**src/rtl/miller_decoder.sv**
```systemverilog
// Miller line decoder: two samples per bit on clk2x, hunts for a sync byte,
// then delivers FRAME_LEN payload bytes through a valid/ready output register.
module miller_decoder #(
    parameter logic [7:0] SYNC_WORD = 8'hD3,
    parameter int         FRAME_LEN = 16
) (
    input  logic       clk2x,
    input  logic       rst,
    input  logic       enable,
    input  logic       din,
    output logic [7:0] data_out,
    output logic       data_valid,
    input  logic       data_ready,
    output logic       sync_ok,
    output logic       code_err,
    output logic       overrun
);
    typedef enum logic {HUNT = 1'b0, DATA = 1'b1} state_t;

    state_t     state_reg, state_next;
    logic       ph_reg, h0_reg, prev_reg;
    logic [7:0] shift_reg;
    logic [2:0] bit_cnt_reg;
    logic [7:0] byte_cnt_reg;

    logic       ts, tm, viol, bit_edge, sync_hit, byte_done, frame_done;
    logic [7:0] shift_in;

    // ts: transition at bit start, tm: transition mid-bit; a legal bit has exactly one.
    always_comb begin
        ts         = h0_reg ^ prev_reg;
        tm         = din ^ h0_reg;
        viol       = (ts == tm);
        bit_edge   = enable & ph_reg;
        shift_in   = {shift_reg[6:0], tm};
        sync_hit   = (state_reg == HUNT) && !viol && (shift_in == SYNC_WORD);
        byte_done  = (state_reg == DATA) && !viol && (bit_cnt_reg == 3'd7);
        frame_done = byte_done && (byte_cnt_reg == 8'(FRAME_LEN - 1));
    end

    always_ff @(posedge clk2x or posedge rst) begin
        if (rst) begin
            state_reg <= HUNT;
        end else begin
            state_reg <= state_next;
        end
    end

    always_comb begin
        state_next = state_reg;
        if (!enable) begin
            state_next = HUNT;
        end else if (bit_edge) begin
            case (state_reg)
                HUNT:    if (sync_hit) state_next = DATA;
                DATA:    if (viol || frame_done) state_next = HUNT;
                default: state_next = HUNT;
            endcase
        end
    end

    always_comb begin
        sync_ok = (state_reg == DATA);
    end

    always_ff @(posedge clk2x or posedge rst) begin
        if (rst) begin
            ph_reg       <= 1'b0;
            h0_reg       <= 1'b0;
            prev_reg     <= 1'b0;
            shift_reg    <= 8'h00;
            bit_cnt_reg  <= 3'd0;
            byte_cnt_reg <= 8'd0;
            data_out     <= 8'h00;
            data_valid   <= 1'b0;
            code_err     <= 1'b0;
            overrun      <= 1'b0;
        end else if (!enable) begin
            ph_reg       <= 1'b0;
            prev_reg     <= 1'b0;
            shift_reg    <= 8'h00;
            bit_cnt_reg  <= 3'd0;
            byte_cnt_reg <= 8'd0;
            data_valid   <= 1'b0;
            code_err     <= 1'b0;
            overrun      <= 1'b0;
        end else begin
            code_err <= 1'b0;
            if (data_valid && data_ready) begin
                data_valid <= 1'b0;
            end
            if (!ph_reg) begin
                h0_reg <= din;
                ph_reg <= 1'b1;
            end else if (state_reg == HUNT && viol) begin
                // Slip by one sample: this sample becomes the first half of a bit.
                prev_reg <= h0_reg;
                h0_reg   <= din;
                ph_reg   <= 1'b1;
            end else begin
                ph_reg   <= 1'b0;
                prev_reg <= din;
                if (state_reg == HUNT) begin
                    shift_reg <= shift_in;
                    if (sync_hit) begin
                        bit_cnt_reg  <= 3'd0;
                        byte_cnt_reg <= 8'd0;
                    end
                end else if (viol) begin
                    code_err    <= 1'b1;
                    shift_reg   <= 8'h00;
                    bit_cnt_reg <= 3'd0;
                end else begin
                    shift_reg   <= shift_in;
                    bit_cnt_reg <= bit_cnt_reg + 3'd1;
                    if (byte_done) begin
                        byte_cnt_reg <= byte_cnt_reg + 8'd1;
                        if (!data_valid || data_ready) begin
                            data_out   <= shift_in;
                            data_valid <= 1'b1;
                        end else begin
                            overrun <= 1'b1;
                        end
                        if (frame_done) begin
                            shift_reg    <= 8'h00;
                            byte_cnt_reg <= 8'd0;
                        end
                    end
                end
            end
        end
    end
endmodule

```
**config.mk**
```make
export PLATFORM = asap7
export DESIGN_NAME = miller_decoder
export DESIGN_NICKNAME = d
export VERILOG_FILES = /design/src/rtl/miller_decoder.sv
export SDC_FILE = /design/constraint.sdc
export NUM_CORES = 1
export LEC_CHECK = 0
export CORE_MARGIN = 2
export CORE_UTILIZATION = 55
export CORNER = TC
export DETAILED_ROUTE_END_ITERATION = 8
export DONT_BUFFER_PORTS = 1
export PLACE_DENSITY_LB_ADDON = 0.2
export SLEW_MARGIN = 20
export SYNTH_ARGS = -nofsm -noshare
export SYNTH_HDL_FRONTEND = slang
export SYNTH_SLANG_ARGS = --single-unit
```
**constraint.sdc**
```tcl
# times in ps, capacitances in fF
create_clock -name clk2x -period 310 [get_ports clk2x]
set_input_delay 0 -clock clk2x [delete_from_list [all_inputs] [get_ports clk2x]]
set_output_delay 0 -clock clk2x [all_outputs]
set_load 1 [all_outputs]
```
# Yosys cells after proc, flatten, opt, wreduce, memory -nomap -nowiden
# Index checks and enable logic that the tools add are counted.
dict set report totals {
  register_bits 33
  inputBits 5
}
dict set report op_classes {
  addsub 2
  eq_ne 15
  muxes 54
  bitwise 6
  n_reduce_logical 17
}
# operator count
set op_table {}
lappend op_table {{8-bit two-way mux} 8}
lappend op_table {{7-bit two-way mux} 7}
lappend op_table {{1-bit two-way mux} 32}
lappend op_table {{3-bit two-way mux} 6}
lappend op_table {{2-bit by 1-bit != test with 1-bit output, second input constant} 5}
lappend op_table {{8-bit by 1-bit adder with 8-bit output, second input constant} 1}
lappend op_table {{8-bit by 4-bit == test with 1-bit output, second input constant} 1}
lappend op_table {{8-bit == test, second input constant} 1}
lappend op_table {{1-bit logical AND} 7}
lappend op_table {{7-bit AND reduction} 1}
lappend op_table {{2-bit != test, second input constant} 3}
lappend op_table {{6-bit AND reduction} 1}
lappend op_table {{5-bit AND reduction} 1}
lappend op_table {{2-bit AND reduction} 2}
lappend op_table {{3-bit by 1-bit adder with 3-bit output, second input constant} 1}
lappend op_table {{3-bit == test, second input constant} 1}
lappend op_table {{3-bit by 1-bit != test with 1-bit output, second input constant} 1}
lappend op_table {{3-bit by 2-bit != test with 1-bit output, second input constant} 1}
lappend op_table {{3-bit != test, second input constant} 1}
lappend op_table {{1-bit NOT} 3}
lappend op_table {{3-bit AND reduction} 1}
lappend op_table {{1-bit logical NOT} 2}
lappend op_table {{1-bit logical OR} 2}
lappend op_table {{1-bit one-hot mux with 2 select lines} 1}
lappend op_table {{3 further kinds} 4}

# Logic depth before layout (Yosys ltp)
# Gate-level depths: netlist of run 1.
dict set report depth {
  ltp_word 13
  ltp_mapped 8
  ltp_nobuf 6
}

# Worst setup path before layout of run 1
# OpenSTA, ideal clock, no wires.
dict set report synth_timing {
  path_type {register to register}
  startpoint {reg byte_cnt_reg[0]}
  endpoint {reg byte_cnt_reg[7]}
  setup_time_ps 8.6
  t_arrival_ps 275.5
  required_ps 301.4
  setup_slack_ps 25.9
  path_stages_with_launch 6
  n_path_buf 0
  cell_sequence {DFFASRHQNx1 OR4x1 OR5x1 OA21x2 OA211x2 AO221x2}
}
dict set report synth_via {
  elab_chain_cells 9
  elab_cells_between_ends 10
  classes_between {add/sub (1); eq/ne (1); mux (7); reduce/logical (1)}
}
# item line
set synth_lines {}
lappend synth_lines {{start: declaration} 24} ;# logic [7:0] byte_cnt_reg;
lappend synth_lines {{start signal: assignment} 117} ;# byte_cnt_reg <= byte_cnt_reg + 8'd1;
lappend synth_lines {{branches (longest 2 deep; another with 8-bit by 1-bit adder with 8-bit output)} n/a}
lappend synth_lines {{8-bit two-way mux *} 124} ;# if (frame_done) begin
lappend synth_lines {{8-bit two-way mux *} 116} ;# if (byte_done) begin
lappend synth_lines {{8-bit two-way mux *} 109} ;# end else if (viol) begin
lappend synth_lines {{8-bit two-way mux *} 103} ;# if (state_reg == HUNT) begin
lappend synth_lines {{8-bit two-way mux *} 95} ;# end else if (state_reg == HUNT && viol) begin
lappend synth_lines {{8-bit two-way mux *} 92} ;# if (!ph_reg) begin
lappend synth_lines {{8-bit two-way mux *} 78} ;# end else if (!enable) begin
# Mark *: on every way between the ends. The select of a mux whose other input is x is not followed.
# A chain may end at the register's enable or synchronous reset.

# Worst setup path after layout of run 1
dict set report layout_timing {
  startpoint {reg prev_reg}
  endpoint {reg data_out[3]}
}
dict set report layout_via {
  elab_chain_cells 6
  elab_cells_between_ends 9
  classes_between {eq/ne (1); bitwise (3); reduce/logical (5)}
}
# item line
set layout_lines {}
lappend layout_lines {{start: declaration} 21} ;# logic ph_reg, h0_reg, prev_reg;
lappend layout_lines {{start signal: assignment} 97} ;# prev_reg <= h0_reg;
lappend layout_lines {{start signal: assignment} 102} ;# prev_reg <= din;
lappend layout_lines {{1-bit bitwise XOR *} 31} ;# ts = h0_reg ^ prev_reg;
lappend layout_lines {{1-bit == test *} 33} ;# viol = (ts == tm);
lappend layout_lines {{1-bit logical NOT} 37} ;# byte_done = (state_reg == DATA) && !viol && (bit_cnt_reg == 3'd7);
lappend layout_lines {{1-bit logical AND (2 in series)} 37}
lappend layout_lines {{7-bit AND reduction (no line) *} n/a}
lappend layout_lines {{end signal: assignment} 119} ;# data_out <= shift_in;
lappend layout_lines {{end: declaration} 11} ;# output logic [7:0] data_out,
# Every way passes the cells marked *; elsewhere a longest branch is shown, timed or not.

==> results of run 1 <==
[metrics by stage]
stage          instance area, sq um  hold WS (ps)
2_1_floorplan                  27.5          20.5
3_3_place_gp                   28.9        -0.600
5_1_grt                        30.7          1.58
4_1_cts                        30.7          2.15
3_5_place_dp                   28.9         0.196
6_report                       30.7          2.57
[cell families (layout without fill, tap and decap cells)]
group	Yosys count	in the layout	synth area share
other	1	33	0.00167
DFF	33	33	0.479
xor gates and xnor gates	3	3	0.0190
and+or+nand+nor	57	57	0.196
AOI/OAI and AO/OA	51	51	0.229
buffers and inverters	39	60	0.0753
[how the worst max path moves through the flow]
stage | from | to | slack [ps] | cells after the start
3_5_place_dp | prev_reg | data_out[3] | 28 | 5
4_1_cts | prev_reg | data_out[3] | 22 | 5
6_report | prev_reg | data_out[3] | 20 | 5
2_1_floorplan | byte_cnt_reg[0] | byte_cnt_reg[7] | 26 | 5
5_1_grt | prev_reg | data_out[4] | 11 | 5
3_3_place_gp | prev_reg | data_out[0] | 33 | 5
[cell usage after synthesis (all sizes together)]
master	count	share of area
OAI22	7	0.039
OR4	2	0.0078
OA31	1	0.0084
XNOR2	2	0.013
NOR2	9	0.030
AO22	2	0.010
OR5	2	0.0089
TIEHI	1	0.0017
OR2	1	0.0033
AND4	2	0.0078
AO31	1	0.0089
AND5	1	0.0045
INV	33	0.056
XOR2	1	0.0061
NAND2	15	0.050
AO221	5	0.029
OA211	6	0.027
AO21	14	0.047
AND3	9	0.030
BUF	6	0.020
OA21	13	0.051
AND2	10	0.033
DFFASRHQN	33	0.48
OR3	6	0.020
AOI21	2	0.0089
[cell usage in the layout (no fill, tap or decap)]
master	n
DFFASRHQNx1	33
TIEHIx1	33
INVx1	32
BUFx2	19
NAND2x1	15
AO21x1	14
OA21x2	13
AND2x2	10
NOR2x1	9
AND3x1	9
OAI22x1	7
OR3x1	6
OA211x2	6
BUFx3	6
AO221x1	3
AND4x1	2
AOI21x1	2
OR4x1	2
OR5x1	2
AO22x1	2
AO221x2	2
BUFx10	2
XOR2x2	1
OR2x2	1
INVx2	1
AO31x2	1
XNOR2x1	1
AND5x1	1
XNOR2x2	1
OA31x2	1
[routing by layer]
metal	up-vias	track usage	wire, microns	share of wire
M6	0	0	0	0
M1	691	-	-	-
M2	1021	0.105	172	0.36
M4	14	0.0203	53	0.11
M3	119	0.0983	241	0.51
M7	-	0	0	0
M5	0	0.0157	10	0.021
[worst register-to-register path: cells and delay by family (launching register included)]
family           cells  stage delay (ps)
AO/OA/AOI/OAI        2               92
AND/OR/NAND/NOR      2               58
XOR/XNOR             1               40
flip-flops           1               84
[what timing repair did]
item                      in CTS  in global routing
hold buffers                  13                  0
setup buffers                  0                  0
hold endpoints to repair      55                  0
[power by group through the flow]
stage | sequential [W] | clock, W | combinational (W)
6_report | 0.0000942 | 0.0000872 | 0.0000703
3_5_place_dp | 0.0000968 | 0 | 0.0000652
3_3_place_gp | 0.0000966 | 0 | 0.0000640
4_1_cts | 0.0000942 | 0.0000877 | 0.0000698
2_1_floorplan | 0.0000961 | 0 | 0.0000584
5_1_grt | 0.0000948 | 0.0000913 | 0.0000735
[area by class of cell]
type / count / area (sq um)
well taps: 48 / 1.40
fillers: 221 / 13.4
clock buffers: 8 / 0.846
inverters: 33 / 1.46
flip-flops and latches: 33 / 12.5
multi-input cells: 111 / 11.6
repair buffers: 19 / 1.47
tie cells: 33 / 1.44
==> impl_metrics.tcl, run 1 <==
set metrics [dict create \
    yosysUniqueCellTypes 30 \
    cts_tree "done" \
    report.power.total_w 0.000252 \
    instances_no_fill 285 \
    antenna_left 0 \
    synthCells 184 \
    cts_buffers 5 \
    skew_ps 5.86 \
    clock.fmax_mhz 3450 \
    gp_congestion 0.521 \
    wl_per_cell_microns 1.67 \
    dieArea_sq_um 119 \
    seq_power_share 0.374 \
    fin_tns_setup_ps 0 \
    internal_power_w 0.000159 \
    drv_slew 0 \
    cts_buffer_depth 2 \
    path_clk_slew_ps 32 \
    dp.cells 264 \
    crit_buf_inv 0 \
    fin_util 0.697 \
    crit_path_top_delay_cell "DFFASRHQNx1" \
    syn_area_sq_um 26.1 \
    crit_path_cell_trace "XNOR2x1 > AND3x1 > OA211x2 > NAND2x1 > OA21x2" \
    yosysWarnings 1 \
    fin_crit_sh 0.936 \
    drtPass1Iterations 2 \
    status "complete, no violations" \
    chipHeight_microns 10.9 \
    cpLargestDelayFamily "compound AO/OA/AOI/OAI gates" \
    path_class "reg -> reg" \
    powerDensity_mw_per_mm2 8190 \
    setup_viol 0 \
    cap_violations 0 \
    p_leak_nw 21.0 \
    io_pins 17 \
    vias_per_cell 6.47 \
    relSlewSlack 0.732 \
    worstReg2RegEnd "data_out[3]" \
    worstMarginPinSlew_ps 85.7 \
    switching_share 0.367 \
    cts_sinks 33 \
    drc 0 \
    grt-ovfl-total 0 \
    globalRouteTotalUtil 0.0493 \
    routed_wl_microns 477 \
    dp_hpwl_microns 360 \
    r2r-start "prev_reg" \
    critical-path-max-stage-delay_ps 84 \
    finalNetCount 241 \
    max-vdd-ir-drop_mv 2.20 \
    drive_gt1_frac 0.270 \
    grt_max_degree 26 \
    crit_path_end_kind "flip-flop" \
    worstRegToRegCells 5 \
    drtIter0Drc 101 \
    cp_max_fo 15 \
    ys_seq_area_frac 0.479 \
    clk_latency_ps 52 \
    p_sw_w 0.0000923 \
    power_frac_clock 0.346 \
    vias 1845 \
    worstPathRequired_ps 345 \
    grt_pass1_vias 1664 \
    finalHoldViolations 0 \
    critPathLaunchType "flip-flop" \
    rows 24 \
    cts_resized 0 \
    syn_avg_cell_area_sq_um 0.142 \
    rsz0062_at_grt "false" \
    grt_pass1_wl_microns 771 \
    port_buffers 0 \
    finalCriticalPeriod_ps 290 \
    cts-root-buf "BUFx2" \
    syn2layout_area_growth_pct 17.6 \
    crit_arrival_ps 325 \
    initial_core_util 0.593 \
    setup_ws_ps 19.8 \
    hp-class "in -> async" \
    num_antenna_cells 0 \
    die-width_microns 10.9 \
    core_sq_um 44.1 \
    ys_seq_elements 33 \
    htree_levels 2 \
    pre_cts_slack_ps 27.9 \
    power_frac_comb 0.279 \
    rrSetupSlack_ps 20 \
]
Note: power is estimated with default switching activity, not from simulation.
==> run 2: changes to the inputs <==
RECOVER_POWER = 25   (was unset)
==> run 2 against run 1 <==
Cell count is the same; sequential cell count unchanged; power barely moved; critical path type unchanged; sequential share of layout area about the same; critical path depth did not move; register-to-register slack is essentially flat.
==> impl_metrics.tcl, run 2 (same netlist as run 1, synthesis figures left out) <==
set metrics [dict create \
    wl_m4_microns 53 \
    fillers 219 \
    rsz0062_at_grt "false" \
    drc 0 \
    gp_congestion 0.521 \
    htree_levels 2 \
    power_frac_clock 0.347 \
    worstMarginPinSlew_ps 118 \
    crit_path_cell_trace "XNOR2x1 > AND3x1 > OA211x2 > NAND2x1 > OA21x2" \
    path_clk_slew_ps 32 \
    internal_power_w 0.000159 \
    antenna_left 0 \
    cp_max_fo 15 \
    p_leak_nw 21.0 \
    rows 24 \
    grt-ovfl-total 0 \
    wl_per_cell_microns 1.67 \
    cts_buffers 5 \
    crit_path_top_delay_cell "DFFASRHQNx1" \
    regArea_sq_um 12.5 \
    cpLargestDelayFamily "compound AO/OA/AOI/OAI gates" \
    switching_share 0.367 \
    finalHoldViolations 0 \
    drtIter0Drc 101 \
    path_class "reg -> reg" \
    critPathLaunchType "flip-flop" \
    cts-root-buf "BUFx2" \
    core_sq_um 44.1 \
    cap_violations 0 \
    postCtsSetupBuffers 0 \
    vias 1845 \
    clk_latency_ps 52 \
    multi_input_area_sq_um 11.6 \
    grt_max_degree 26 \
    finalCriticalPeriod_ps 290 \
    finalNetCount 241 \
    cts_buffer_depth 2 \
    critical-path-max-stage-delay_ps 84 \
    power_frac_comb 0.279 \
    status "complete, no violations" \
    fin_tns_setup_ps 0 \
    hp-class "in -> async" \
    final_cell_mix "DFFASRHQNx1 (33), TIEHIx1 (33), INVx1 (32), BUFx2 (20), NAND2x1 (15)" \
    seq_power_share 0.374 \
    globalRouteTotalUtil 0.0493 \
    skew_ps 5.86 \
    grt_pass1_wl_microns 771 \
    crit_path_end_kind "flip-flop" \
    dp.cells 264 \
    cts_tree "done" \
    initial_core_util 0.593 \
    m3_length_microns 241 \
    drive_gt1_frac 0.270 \
    routed_wl_microns 477 \
    max-vdd-ir-drop_mv 2.20 \
    syn2layout_area_growth_pct 17.6 \
    drtPass1Iterations 2 \
    grt_pass1_vias 1664 \
    worstPathRequired_ps 345 \
    fin_crit_sh 0.936 \
    relSlewSlack 0.631 \
    die-width_microns 10.9 \
    io_pins 17 \
    cts_sinks 33 \
    instances_no_fill 285 \
    chipHeight_microns 10.9 \
    num_antenna_cells 0 \
    setup_viol 0 \
    dieArea_sq_um 119 \
    drv_slew 0 \
    vias_per_cell 6.47 \
    clock.fmax_mhz 3450 \
    powerDensity_mw_per_mm2 8190 \
    crit_buf_inv 0 \
    drt-m2-wl_microns 172 \
    crit_arrival_ps 325 \
    port_buffers 0 \
    dp_hpwl_microns 360 \
    p_sw_w 0.0000923 \
]
run 2: worst paths after layout:
check	startpoint	endpoint	slack, ps	cells after the start
worst max-delay path	prev_reg	data_out[3]	20	5
worst min-delay path	rst	data_out[5]	2	5
worst max register to register	prev_reg	data_out[3]	20	5
worst min register to register	shift_reg[6]	shift_reg[6]	65	1
max in group asynchronous	rst	code_err	249	5
min in group clk2x	enable	byte_cnt_reg[0]	4	4
run 2: power by group through the flow:
| stage | sequential [W] | clock [W] | combinational, W |
|---|---|---|---|
| 4_1_cts | 0.0000942 | 0.0000877 | 0.0000698 |
| 6_report | 0.0000942 | 0.0000872 | 0.0000702 |
| 2_1_floorplan | 0.0000961 | 0 | 0.0000584 |
| 3_5_place_dp | 0.0000968 | 0 | 0.0000652 |
| 5_1_grt | 0.0000948 | 0.0000913 | 0.0000734 |
| 3_3_place_gp | 0.0000966 | 0 | 0.0000640 |
run 2: final cells by class:
type | count | area share
tie | 33 | 0.0470
multi-input combinational | 111 | 0.378
clock buffer | 8 | 0.0275
sequential | 33 | 0.407
tap | 48 | 0.0456
timing repair buffer | 19 | 0.0475
inverter | 33 | 0.0475
run 2: through the flow:
| step | instance area, sq um | hold slack [ps] | util | worst slack [ps] | total power [W] |
|---|---|---|---|---|---|
| after CTS | 30.7 | 2.15 | 0.697 | 22.5 | 0.000252 |
| after global routing | 30.7 | 1.58 | 0.697 | 10.9 | 0.000259 |
| after detailed placement | 28.9 | 0.196 | 0.656 | 27.9 | 0.000162 |
| after floorplan | 27.5 | 20.5 | - | 25.9 | 0.000155 |
| after global placement | 28.9 | -0.600 | 0.656 | 32.6 | 0.000161 |
| final | 30.7 | 2.08 | 0.697 | 19.8 | 0.000252 |
run 2: tightest hold or removal path, cell delays in order:
cell	delay, ps
BUFx2	15
BUFx2	17
BUFx2	17
INVx1	9
BUFx2	29
run 2: repair_timing:
| item | in CTS | in global routing |
|---|---|---|
| hold endpoints to repair | 55 | 0 |
| hold buffers | 13 | 0 |
| gates resized for setup | 0 | 0 |
run 2: metal layers:
layer	vias to the layer above	share of wire	track usage
M2	1021	0.36	0.105
M7	-	0	0
M5	0	0.021	0.0157
M3	119	0.51	0.0983
M1	691	-	-
M4	14	0.11	0.0203
M6	0	0	0
